`config.mk`:
```
export PLATFORM = asap7
export DESIGN_NAME = inst_mem_ctrl
export DESIGN_NICKNAME = d
export VERILOG_FILES = /design/src/rtl/inst_mem_ctrl_pkg.sv /design/src/rtl/inst_mem_ctrl_icache_array.sv /design/src/rtl/inst_mem_ctrl.sv
export SDC_FILE = /design/constraint.sdc
export NUM_CORES = 1
export LEC_CHECK = 0
export BUFFER_PORTS_ARGS = -buffer_cell BUFx2_ASAP7_75t_R
export CORE_MARGIN = 2
export CORE_UTILIZATION = 25
export CORNER = TC
export CTS_CLUSTER_SIZE = 25
export DETAILED_ROUTE_END_ITERATION = 6
export GPL_ROUTABILITY_DRIVEN = 0
export HOLD_SLACK_MARGIN = 3.0
export MAX_ROUTING_LAYER = M5
export PLACE_DENSITY_LB_ADDON = 0.05
export SYNTH_ARGS = -nofsm -noshare
export SYNTH_HDL_FRONTEND = slang
export SYNTH_SLANG_ARGS = --single-unit
```
`constraint.sdc`:
```
# times in ps, capacitances in fF
create_clock -name clk -period 285 [get_ports clk]
set_clock_uncertainty 20 [all_clocks]
set_input_delay 57 -clock clk [delete_from_list [all_inputs] [get_ports clk]]
set_output_delay 57 -clock clk [all_outputs]
set_load 5 [all_outputs]
```
`src/rtl/inst_mem_ctrl_pkg.sv`:
```
// inst_mem_ctrl_pkg: shared FSM states and fetch counter sizing for the instruction memory controller.
package inst_mem_ctrl_pkg;
   typedef enum logic [1:0] {IDLE, FETCH, DONE} state_e;
   localparam int CNT_W      = 3;
   localparam int WORD_BYTES = 4;
endpackage

```
`src/rtl/inst_mem_ctrl_icache_array.sv`:
```
// inst_mem_ctrl_icache_array: direct-mapped one-word-per-line storage, combinational read, synchronous fill.
module inst_mem_ctrl_icache_array
   import inst_mem_ctrl_pkg::*;
#(
   parameter int INDEX_W = 7,
   parameter int TAG_W   = 23
) (
   input  logic               clk,
   input  logic               rst,
   input  logic [INDEX_W-1:0] rd_idx_i,
   output logic               rd_valid_o,
   output logic [TAG_W-1:0]   rd_tag_o,
   output logic [31:0]        rd_data_o,
   input  logic               wr_en_i,
   input  logic [INDEX_W-1:0] wr_idx_i,
   input  logic [TAG_W-1:0]   wr_tag_i,
   input  logic [31:0]        wr_data_i
);
   localparam int LINES = 2**INDEX_W;
   logic [LINES-1:0] valid_q;
   logic [TAG_W-1:0] tag_q  [LINES];
   logic [31:0]      data_q [LINES];
   assign rd_valid_o = valid_q[rd_idx_i];
   assign rd_tag_o   = tag_q[rd_idx_i];
   assign rd_data_o  = data_q[rd_idx_i];
   always_ff @(posedge clk) begin
      if (rst) valid_q <= '0;
      else if (wr_en_i) valid_q[wr_idx_i] <= 1'b1;
   end
   // tag/data need no reset: valid gates every read
   always_ff @(posedge clk) begin
      if (wr_en_i) begin
         tag_q[wr_idx_i]  <= wr_tag_i;
         data_q[wr_idx_i] <= wr_data_i;
      end
   end
endmodule

```
`src/rtl/inst_mem_ctrl.sv`:
```
// inst_mem_ctrl: fetch responder; cache hit same cycle, else 4 byte RAM reads assembled little-endian.
// Optional I-cache enabled by defining ICACHE_EN; without it every fetch goes to RAM.
module inst_mem_ctrl
   import inst_mem_ctrl_pkg::*;
#(
   parameter int INDEX_W = 7,
   parameter int RAM_AW  = 17
) (
   input  logic              clk,
   input  logic              rst,
   input  logic              instEn,
   input  logic [31:0]       instAddr,
   output logic              hit,
   output logic [31:0]       cacheInst,
   output logic              memInstOutEn,
   output logic [31:0]       memInst,
   output logic              ramReq,
   output logic [RAM_AW-1:0] ramAddr,
   input  logic              ramGrant,
   input  logic [7:0]        ramData
);
   localparam int TAG_W = 32 - INDEX_W - 2;
   state_e           state_q, state_d;
   logic [31:0]      addr_q, addr_d, word_q, word_d, mem_inst_q, mem_inst_d;
   logic [CNT_W-1:0] issued_q, issued_d;
   logic [1:0]       recv_q, recv_d, pend_k_q, pend_k_d;
   logic             pend_q, pend_d, fill;
   logic             unused_bits;
   assign unused_bits  = ^{addr_q[31:RAM_AW], addr_q[1:0]};
   assign memInstOutEn = state_q == DONE;
   assign memInst      = mem_inst_q;
`ifdef ICACHE_EN
   logic             rd_valid;
   logic [TAG_W-1:0] rd_tag;
   inst_mem_ctrl_icache_array #(.INDEX_W(INDEX_W), .TAG_W(TAG_W)) u_array (
      .clk        (clk),
      .rst        (rst),
      .rd_idx_i   (instAddr[INDEX_W+1:2]),
      .rd_valid_o (rd_valid),
      .rd_tag_o   (rd_tag),
      .rd_data_o  (cacheInst),
      .wr_en_i    (fill),
      .wr_idx_i   (addr_q[INDEX_W+1:2]),
      .wr_tag_i   (addr_q[31:INDEX_W+2]),
      .wr_data_i  (word_d)
   );
   assign hit = state_q == IDLE && instEn && rd_valid && rd_tag == instAddr[31:INDEX_W+2];
`else
   assign hit       = 1'b0;
   assign cacheInst = '0;
`endif
   always_comb begin
      state_d    = state_q;
      addr_d     = addr_q;
      issued_d   = issued_q;
      recv_d     = recv_q;
      pend_d     = 1'b0;
      pend_k_d   = pend_k_q;
      word_d     = word_q;
      mem_inst_d = mem_inst_q;
      fill       = 1'b0;
      ramReq     = state_q == FETCH && issued_q < CNT_W'(WORD_BYTES);
      ramAddr    = ramReq ? {addr_q[RAM_AW-1:2], 2'b00} + RAM_AW'(issued_q) : '0;
      case (state_q)
         IDLE: if (instEn && !hit) begin
            addr_d   = instAddr;
            issued_d = '0;
            recv_d   = '0;
            state_d  = FETCH;
         end
         FETCH: begin
            if (ramReq && ramGrant) begin
               issued_d = issued_q + 1'b1;
               pend_d   = 1'b1;
               pend_k_d = issued_q[1:0];
            end
            // byte granted last cycle arrives now, regardless of this cycle's grant
            if (pend_q) begin
               word_d[8*pend_k_q +: 8] = ramData;
               recv_d = recv_q + 1'b1;
               if (recv_q == 2'd3) begin
                  fill       = 1'b1;
                  mem_inst_d = word_d;
                  state_d    = DONE;
               end
            end
         end
         default: state_d = IDLE;
      endcase
   end
   always_ff @(posedge clk) begin
      if (rst) begin
         state_q    <= IDLE;
         addr_q     <= '0;
         issued_q   <= '0;
         recv_q     <= '0;
         pend_q     <= 1'b0;
         pend_k_q   <= '0;
         word_q     <= '0;
         mem_inst_q <= '0;
      end else begin
         state_q    <= state_d;
         addr_q     <= addr_d;
         issued_q   <= issued_d;
         recv_q     <= recv_d;
         pend_q     <= pend_d;
         pend_k_q   <= pend_k_d;
         word_q     <= word_d;
         mem_inst_q <= mem_inst_d;
      end
   end
endmodule

```
==> results of run 1 <==
[routing by layer]
metal	routed length [um]	up-vias	part of all wire, %	global-route usage [%]
M1	-	1767	-	-
M2	732	2487	43	11.4
M3	757	213	45	9.30
M4	118	78	7.0	1.94
M5	82	0	4.9	1.94
M6	0	0	0	-
M7	0	-	0	-
[synth_stat cells]
master    count
AND2x2        7
AND3x1        6
AND4x1        3
AND5x1        1
AO21x1       26
AO32x1        2
AOI211x1     34
AOI21x1       1
BUFx12f       3
BUFx2        55
BUFx3         2
BUFx4f        1
BUFx6f        8
DFFHQNx1     89
INVx1        53
INVx4         1
INVx5         1
NAND2x1      56
NAND2x2       1
NAND3x1       1
NOR2x1       15
NOR2x2        1
OA211x2      80
OA21x2        4
OR2x2         2
OR3x1         5
OR4x1         6
OR5x1         3
TIELOx1       1
[path summary, 6_finish.rpt]
path	endpoint	start
worst max-delay path	ramAddr[14]	addr_q[3]$_SDFFE_PP0P_
worst min-delay path	word_q[14]$_SDFFE_PP0P_	ramData[6]
worst max register to register	word_q[27]$_SDFFE_PP0P_	state_q[0]$_SDFFE_PP0P_
worst min register to register	memInst[12]$_SDFFE_PP0P_	memInst[12]$_SDFFE_PP0P_
[kinds of logic after synthesis]
group                  after synthesis
flip-flops                          89
other                                1
AND/OR/NAND/NOR                    107
AO/OA/AOI/OAI                      147
buffers and inverters              124
[cell usage in the layout, fill, tap and decap left out, types with 2 or more instances in the layout]
cell	n
AND2x2	5
AND2x4	2
AND3x1	6
AND4x1	3
AO21x1	26
AO32x1	2
AOI211x1	34
BUFx10	6
BUFx2	81
BUFx3	34
BUFx4	9
BUFx4f	4
BUFx6f	14
DFFHQNx1	88
INVx1	50
INVx2	2
INVx4	2
NAND2x1	54
NAND2x2	3
NOR2x1	14
NOR2x2	2
OA211x2	80
OA21x2	4
OR2x2	2
OR3x1	5
OR4x1	6
OR5x1	3
TIELOx1	33
[cell type report]
type / count / area share, %
Sequential cell: 89 / 34.4
Tap cell: 116 / 4.48
Clock buffer: 16 / 2.53
Timing Repair Buffer: 132 / 15.4
Inverter: 55 / 3.42
Tie cell: 33 / 1.91
Multi-Input combinational cell: 254 / 37.8
[power breakdown]
part	total (uW)	leakage, uW	switching, uW	internal, uW
sequential	383	0.0197	6.54	376
combinational	104	0.0508	63.8	39.7
clock	247	0.00240	127	120
[sequential cells by signal, summed over array words and instances (netlist names)]
| name | count |
|---|---|
| memInst | 32 |
| word_q | 32 |
| addr_q | 15 |
| issued_q | 3 |
| pend_k_q | 2 |
| recv_q | 2 |
| state_q | 2 |
| pend_q | 1 |
[what timing repair did]
| item | 4_1_cts | 5_1_grt |
|---|---|---|
| gates cloned | 1 | 2 |
| setup endpoints to repair | 19 | 81 |
| endpoints found under the hold margin | 13 | 0 |
| resized for setup | 32 | 14 |
| pin swaps | 10 | 8 |
| hold buffers | 13 | 0 |
| setup buffers | 11 | 1 |
[metrics by stage]
step                setup TNS [ps]  util, %
finish                       -1007     30.6
global route                 -1463     30.6
CTS                          -1165     30.2
detailed placement           -9.60     28.3
global placement             -8.90     28.3
floorplan                    -4.23        -
==> impl_metrics.py, run 1 <==
metrics = {
    "yosys": {
        "synth_adder_area_share_pct": 0,
        "netlist-cell-type-count": 29,
        "synth-simple-area-share_pct": 15.6,
        "synthesis.area_um2": 62.9,
        "synth_top_cell_by_area": "DFFHQNx1",
        "synth.avg_cell_area_um2": 0.134,
        "synth_xor_area_share_pct": 0,
        "seq_area_frac_synth_pct": 41.3,
        "syn-instance-count": 468,
        "synth_compound_gate_area_share_pct": 29.1,
        "synthTopCellsByArea": "DFFHQNx1 (41%), OA211x2 (15%), AOI211x1 (9.5%)",
        "register_bit_count_reported_by_yosys": 89,
        "synth_top_area_share_pct": 41.3,
        "yosys_warnings": 1,
        "synth_comb_area_leader": "compound AO/OA/AOI/OAI gates",
    },
    "routing": {
        "drtIter0Drc": 112,
        "routed-via-count": 4545,
        "routed_wire_length_um": 1690,
        "drt_first_pass_iters": 4,
        "drc": 0,
        "wl_per_cell_um": 2.43,
        "antenna_left": 0,
        "vias_per_cell": 6.54,
    },
    "floorplan": {
        "initial_standard_cell_utilization_of_the_core_pct": 25.5,
        "fp.dieW_um": 19.9,
        "design.portCount": 128,
        "fp.coreArea_um2": 247,
        "floorplan.rows": 58,
        "floorplan.die.height_um": 19.9,
        "floorplan.die_area_um2": 394,
    },
    "setup_path": {
        "r2r_setup_slack_ps": -6,
        "crit_fanout": 2,
        "worst-r2r-cell-count": 8,
        "worst_path_max_delay_cell": "DFFHQNx1",
        "crit_top_cell": "OR4x1",
        "critPathBufInv": 1,
        "worstSetupPathDepth": 5,
        "criticalPathCategory": "reg2out",
        "worst_path_largest_cell_delay_ps": 57,
        "worst_path_dominant_cell_family": "simple AND/OR/NAND/NOR gates",
        "worst_ep_required_time_ps": 208,
        "cp_data_arrival_time_ps": 281,
        "cp_cell_sequence": "OR4x1 -> OR4x1 -> OR4x1 -> AOI21x1 -> BUFx3",
        "cp-end-kind": "primary output",
        "critical_path.startpoint_type": "flop",
    },
    "layout": {
        "ff_latch_area_um2": 26.0,
        "stdcell_area_um2": 75.4,
        "layout.nets": 618,
        "layout-drive-gt1-share_pct": 43.7,
        "n_antenna_cell": 0,
        "finish.cell_count_without_fillers": 695,
        "relative_area_change_from_synthesis_to_final_layout_pct": 20.0,
        "num-fill-cells": 1184,
        "multi_input_comb_area_um2": 28.5,
    },
    "timing": {
        "period_needed_ps": 358,
        "layout_worst_path_cycle_share_pct": 126,
        "fin_worst_hold_slack_ps": 11.5,
        "timing_hold_violations_final": 0,
        "worst_slew_margin_rel_pct": 74.4,
        "number_of_pins_exceeding_their_max_slew_limit_in_the_final_report": 0,
        "setup_repair_after_global_routing_missed_its_margin": "yes",
        "timing.fmax_ghz": 2.79,
        "finish_stage_setup_viols": 43,
        "measured_slew_at_the_worst_slew_check_pin_ps": 82.0,
        "finalWorstSetupSlack_ps": -73.2,
    },
    "placement": {
        "place_worst_setup_slack_ps": -8.93,
        "dpl.hpwl_um": 1150,
        "placed_cells": 651,
        "placed_cell_area_um2": 69.9,
        "place.port_buffers": 77,
    },
    "clocking": {
        "clock_network_latency_to_the_later_pin_of_the_worst_skew_pair_ps": 65,
        "ctsRootBufferMaster": "BUFx4",
        "tritoncts_num_sinks": 89,
        "cts_tree": "done",
        "cts_made_buffers": 9,
        "clk_pin_slew_ps": 28,
        "cts_max_path_buffers": 2,
        "ctsHtreeMaxLevel": 3,
    },
    "grt": {
        "overall_routing_resource_usage_pct": 6.52,
        "grt_pass1_wl_um": 2420,
        "grt_start_max_net_pins": 56,
        "number_of_global_route_vias_before_repair": 4199,
        "global_route.overflow_total": 0,
    },
    "status": {
        "failed_checks": "negative setup slack",
        "outcome": "finished with violations",
    },
    "power": {
        "power-per-cell-area_nw_per_um2": 9730,
        "leakage_uw": 0.0728,
        "fin_total_pwr_uw": 734,
        "irDropWorstVdd_mv": 1.69,
    },
    "hold_path": {
        "timing.hold.worst_path_depth": 2,
        "timing.hold.worst.class": "in2reg",
    },
    "flow_run": {
        "drv_cap": 0,
    },
}
Note: power is estimated with default switching activity, not from simulation.
==> run 2: changes to the inputs <==
GPL_ROUTABILITY_DRIVEN = 1   (was 0)
clock period = 330 ps   (was 285 ps; I/O delays follow)
==> run 2 against run 1 <==
  * The run still ends with negative setup slack unresolved
  * Routed wire length down 1.8%
  * Critical path type unchanged
  * Critical endpoint unchanged
  * Highest routed layer unchanged
  * Worst setup slack better by 32 ps
  * Non-clock buffer count fell by 15
  * Power decreased by 8.7%
  * Worst hold slack worse by 1.8 ps
==> impl_metrics.py, run 2 (synthesis results as in run 1) <==
metrics = {
    "routing": {
        "drtIter0Drc": 128,
        "antenna_left": 0,
        "routed-via-count": 4386,
        "drt_first_pass_iters": 4,
        "drc": 0,
        "vias_per_cell": 6.45,
        "wl_per_cell_um": 2.44,
        "routed_wire_length_um": 1660,
    },
    "power": {
        "leakage_uw": 0.0686,
        "power-per-cell-area_nw_per_um2": 9120,
        "irDropWorstVdd_mv": 2.00,
    },
    "clocking": {
        "tritoncts_num_sinks": 89,
        "clock_network_latency_to_the_later_pin_of_the_worst_skew_pair_ps": 65,
        "ctsRootBufferMaster": "BUFx4",
        "ctsHtreeMaxLevel": 3,
        "cts_tree": "done",
        "clk_pin_slew_ps": 29,
        "cts_made_buffers": 9,
        "cts_max_path_buffers": 2,
    },
    "layout": {
        "num-fill-cells": 1202,
        "final_common_cell": "DFFHQNx1",
        "multi_input_comb_area_um2": 28.2,
        "relative_area_change_from_synthesis_to_final_layout_pct": 16.8,
        "layout.nets": 603,
        "layout-drive-gt1-share_pct": 41.1,
        "n_antenna_cell": 0,
        "finish.cell_count_without_fillers": 680,
        "mostFrequentLayoutCells": "DFFHQNx1 (89), OA211x2 (80), BUFx2 (78)",
        "fin_util_pct": 29.7,
        "ff_latch_area_um2": 26.0,
    },
    "setup_path": {
        "worst_ep_required_time_ps": 244,
        "r2r_setup_slack_ps": 31,
        "cp-end-kind": "primary output",
        "worst_r2r_startpoint": "state_q[1]$_SDFFE_PP0P_",
        "worst-r2r-cell-count": 6,
        "criticalPathCategory": "reg2out",
        "critical_path.startpoint_type": "flop",
        "reg2reg_end": "memInst[13]$_SDFFE_PP0P_",
        "crit_fanout": 2,
        "cp_data_arrival_time_ps": 285,
    },
    "placement": {
        "placed_cells": 644,
        "place_worst_setup_slack_ps": 26.5,
        "globalplace.congestion": 0.567,
        "dpl.hpwl_um": 1150,
        "place.port_buffers": 77,
    },
    "timing": {
        "timing_hold_violations_final": 0,
        "fin_setup_tns_ps": -344,
        "layout_worst_path_cycle_share_pct": 113,
        "measured_slew_at_the_worst_slew_check_pin_ps": 93.0,
        "timing.fmax_ghz": 2.69,
        "period_needed_ps": 371,
        "worst_slew_margin_rel_pct": 70.9,
        "finalWorstSetupSlack_ps": -41.4,
        "setup_repair_after_global_routing_missed_its_margin": "yes",
        "number_of_pins_exceeding_their_max_slew_limit_in_the_final_report": 0,
        "fin_worst_hold_slack_ps": 9.66,
        "finish_stage_setup_viols": 15,
    },
    "floorplan": {
        "floorplan.die_area_um2": 394,
        "initial_standard_cell_utilization_of_the_core_pct": 25.5,
        "design.portCount": 128,
        "floorplan.die.height_um": 19.9,
        "floorplan.rows": 58,
        "fp.dieW_um": 19.9,
        "fp.coreArea_um2": 247,
    },
    "grt": {
        "number_of_global_route_vias_before_repair": 4134,
        "grt_pass1_wl_um": 2440,
        "overall_routing_resource_usage_pct": 6.57,
        "global_route.overflow_total": 0,
        "grt_start_max_net_pins": 56,
    },
    "hold_path": {
        "worst_hold_path_startpoint": "instAddr[5]",
        "hold-path-endpoint": "addr_q[5]$_SDFFE_PP0P_",
        "timing.hold.worst_path_depth": 2,
        "timing.hold.worst.class": "in2reg",
    },
    "status": {
        "outcome": "finished with violations",
        "failed_checks": "negative setup slack",
    },
    "flow_run": {
        "drv_cap": 0,
    },
}
## run 2: cell types whose count changed in the layout (fill, tap and decap cells not counted), moves of 2 or more
cell / delta
BUFx4f: -3
BUFx6f: -8
BUFx2: -3
BUFx24: +2
BUFx10: -4
NAND2x2: -2
NAND2x1: +2
## run 2: how the worst max path moves through the flow
stage / start / endpoint / slack [ps]
6_report: addr_q[4]$_SDFFE_PP0P_ / ramAddr[14] / -41
5_1_grt: addr_q[3]$_SDFFE_PP0P_ / ramAddr[14] / -56
3_3_place_gp: addr_q[4]$_SDFFE_PP0P_ / ramAddr[14] / 26
4_1_cts: addr_q[4]$_SDFFE_PP0P_ / ramAddr[14] / -45
3_5_place_dp: addr_q[4]$_SDFFE_PP0P_ / ramAddr[14] / 27
2_1_floorplan: state_q[1]$_SDFFE_PP0P_ / ramAddr[14] / 28
## run 2: repair_timing
action,4_1_cts,5_1_grt
endpoints found under the setup margin,17,18
gates resized for setup,17,3
hold endpoints to repair,0,11
setup buffers,7,1
hold buffers,0,11
pin swaps,4,0
gates cloned,1,0
## run 2: layout make-up
class / count / share of cell area [%]
inverter: 55 / 3.46
tap: 116 / 4.61
sequential: 89 / 35.4
clock inverter: 1 / 0.0993
clock buffer: 15 / 3.26
timing repair buffer: 117 / 12.9
multi-input combinational: 254 / 38.4
tie: 33 / 1.97
## run 2: worst max-delay path: stages (launching register included)
cell      delay, ps
DFFHQNx1         57
OR4x1            40
OR4x1            42
OR4x1            41
AOI21x1          13
BUFx3            25
## run 2: metrics by stage
| step | total power, uW | area, um2 |
|---|---|---|
| 2_1_floorplan | 407 | 64.3 |
| 3_3_place_gp | 420 | 69.0 |
| 3_5_place_dp | 420 | 69.0 |
| 4_1_cts | 675 | 72.4 |
| 5_1_grt | 690 | 73.4 |
| 6_report | 670 | 73.4 |
## run 2: per-layer routing
| metal | part of all wire, % | GRT usage [%] | wire length [um] |
|---|---|---|---|
| M2 | 42 | 11.3 | 696 |
| M5 | 5.6 | 2.24 | 93 |
| M7 | 0 | - | 0 |
| M3 | 45 | 9.32 | 750 |
| M6 | 0 | - | 0 |
| M4 | 7.2 | 1.98 | 119 |
## run 2: power by group
part | internal (uW) | switching [uW]
Combinational | 27.7 | 52.1
Sequential | 325 | 6.63
Clock | 144 | 114
Total | 497 | 173
==> run 3: changes to the inputs <==
CORE_MARGIN = default   (was 2)
==> run 3 against run 2 <==
  * The flow still finishes with violations (negative setup slack)
  * Sequential power hardly changed
  * Flip-flop and latch count unchanged
  * Register-to-register slack worse by 6 ps
  * Fmax up 1.2%
  * Count of clock-buffer cells in the layout is 2 lower
  * Critical endpoint unchanged
  * Largest cell class unchanged
==> impl_metrics.py, run 3 (synthesis results as in run 1) <==
metrics = {
    "timing": {
        "timing_hold_violations_final": 0,
        "number_of_pins_exceeding_their_max_slew_limit_in_the_final_report": 0,
        "setup_repair_after_global_routing_missed_its_margin": "yes",
        "fin_setup_tns_ps": -368,
        "finalWorstSetupSlack_ps": -37.1,
        "worst_slew_margin_rel_pct": 48.8,
        "finish_stage_setup_viols": 15,
        "period_needed_ps": 367,
        "timing.fmax_ghz": 2.72,
        "layout_worst_path_cycle_share_pct": 111,
        "measured_slew_at_the_worst_slew_check_pin_ps": 164,
    },
    "clocking": {
        "cts_tree": "done",
        "cts_made_buffers": 9,
        "tritoncts_num_sinks": 89,
        "ctsHtreeMaxLevel": 3,
        "ctsRootBufferMaster": "BUFx4",
        "clk_pin_slew_ps": 28,
        "cts_max_path_buffers": 2,
        "clock_network_latency_to_the_later_pin_of_the_worst_skew_pair_ps": 65,
    },
    "routing": {
        "wl_per_cell_um": 2.26,
        "routed_wire_length_um": 1530,
        "routed-via-count": 4387,
        "antenna_left": 0,
        "drt_first_pass_iters": 3,
        "drtIter0Drc": 90,
        "drc": 0,
        "vias_per_cell": 6.49,
    },
    "power": {
        "leakage_uw": 0.0672,
        "fin_total_pwr_uw": 605,
        "irDropWorstVdd_mv": 1.47,
        "power-per-cell-area_nw_per_um2": 8360,
    },
    "floorplan": {
        "initial_standard_cell_utilization_of_the_core_pct": 25.4,
        "fp.coreArea_um2": 248,
        "fp.dieW_um": 17.9,
        "floorplan.die.height_um": 17.9,
        "design.portCount": 128,
        "floorplan.die_area_um2": 319,
        "floorplan.rows": 58,
    },
    "flow_run": {
        "drv_cap": 0,
    },
    "status": {
        "failed_checks": "negative setup slack",
        "outcome": "finished with violations",
    },
    "hold_path": {
        "worst_hold_path_startpoint": "instAddr[5]",
        "hold-path-endpoint": "addr_q[5]$_SDFFE_PP0P_",
        "timing.hold.worst_path_depth": 2,
        "timing.hold.worst.class": "in2reg",
    },
    "grt": {
        "grt_start_max_net_pins": 56,
        "overall_routing_resource_usage_pct": 7.60,
        "grt_pass1_wl_um": 2310,
        "global_route.overflow_total": 0,
        "number_of_global_route_vias_before_repair": 4235,
    },
    "setup_path": {
        "cp_data_arrival_time_ps": 281,
        "reg2reg_end": "memInst[22]$_SDFFE_PP0P_",
        "worst_path_largest_cell_delay_ps": 57,
        "r2r_setup_slack_ps": 25,
        "worst_r2r_startpoint": "state_q[0]$_SDFFE_PP0P_",
        "worst_path_max_delay_cell": "DFFHQNx1",
        "criticalPathCategory": "reg2out",
        "cp_cell_sequence": "OR4x1 -> OR4x1 -> OR4x1 -> AOI21x1 -> BUFx3",
        "crit_top_cell": "OR4x1",
        "worst-r2r-cell-count": 7,
        "crit_fanout": 2,
        "worst_ep_required_time_ps": 244,
        "cp-startpoint": "addr_q[3]$_SDFFE_PP0P_",
        "critical_path.startpoint_type": "flop",
        "cp-end-kind": "primary output",
    },
    "layout": {
        "finish.cell_count_without_fillers": 676,
        "n_antenna_cell": 0,
        "layout-drive-gt1-share_pct": 40.9,
        "final_common_cell": "DFFHQNx1",
        "fin_util_pct": 29.2,
        "relative_area_change_from_synthesis_to_final_layout_pct": 15.1,
        "layout.nets": 599,
        "num-fill-cells": 1179,
        "mostFrequentLayoutCells": "DFFHQNx1 (89), OA211x2 (80), BUFx2 (72)",
    },
    "placement": {
        "placed_cells": 647,
        "globalplace.congestion": 0.566,
        "place.port_buffers": 77,
        "dpl.hpwl_um": 1040,
        "place_worst_setup_slack_ps": 25.1,
    },
}
## run 3: cell count changes in the layout (fill, tap and decap cells not counted), moves of 2 or more
cell and delta:
BUFx2 -6, BUFx24 -2, BUFx3 +4, BUFx6f -2
## run 3: report_power, final
part | internal, uW | total (uW) | switching (uW)
sequential | 325 | 332 | 7.14
clock | 80.6 | 195 | 114
combinational | 26.8 | 77.5 | 50.7
total | 432 | 605 | 172
## run 3: area by class of cell
type                            instances  area (um2)  area share [%]
Tie cell                               33        1.44            2.00
Clock buffer                           13        1.43            1.98
Tap cell                              116        3.38            4.68
Inverter                               55        2.57            3.55
Timing Repair Buffer                  113        9.08            12.6
Multi-Input combinational cell        254        28.2            39.0
Clock inverter                          3       0.262           0.363
Sequential cell                        89        26.0            35.9
## run 3: critical path, delay by kind of cell (launching register included)
kind,cells,cell delay [ps]
simple gates,3,120
compound gates,1,13
flops,1,57
buf+inv,1,25
## run 3: how the worst max path moves through the flow
stage	end	cells after the start
global placement	ramAddr[14]	5
CTS	ramAddr[14]	5
finish	ramAddr[14]	5
floorplan	ramAddr[14]	6
global route	ramAddr[14]	5
detailed placement	ramAddr[14]	5
## run 3: per-stage QoR
stage	area, um2	hold slack (ps)
5_1_grt	72.3	3.24
3_5_place_dp	69.1	37.7
3_3_place_gp	69.1	38.1
2_1_floorplan	64.3	36.4
4_1_cts	71.9	4.27
6_report	72.3	8.65
## run 3: metal layers
metal / vias to the layer above / wire length [um] / global-route usage [%] / share of wire, %
M1: 1730 / - / - / -
M2: 2393 / 713 / 14.2 / 47
M3: 194 / 664 / 10.7 / 43
M4: 70 / 89 / 1.86 / 5.8
M5: 0 / 60 / 1.94 / 3.9
M6: 0 / 0 / - / 0
M7: - / 0 / - / 0
## run 3: what timing repair did
action | 4_1_cts | 5_1_grt
hold endpoints to repair | 0 | 4
cloned | 1 | 0
setup endpoints to repair | 17 | 18
resized for setup | 23 | 1
pin swaps | 3 | 2
setup buffers | 6 | 2
hold buffers | 0 | 4
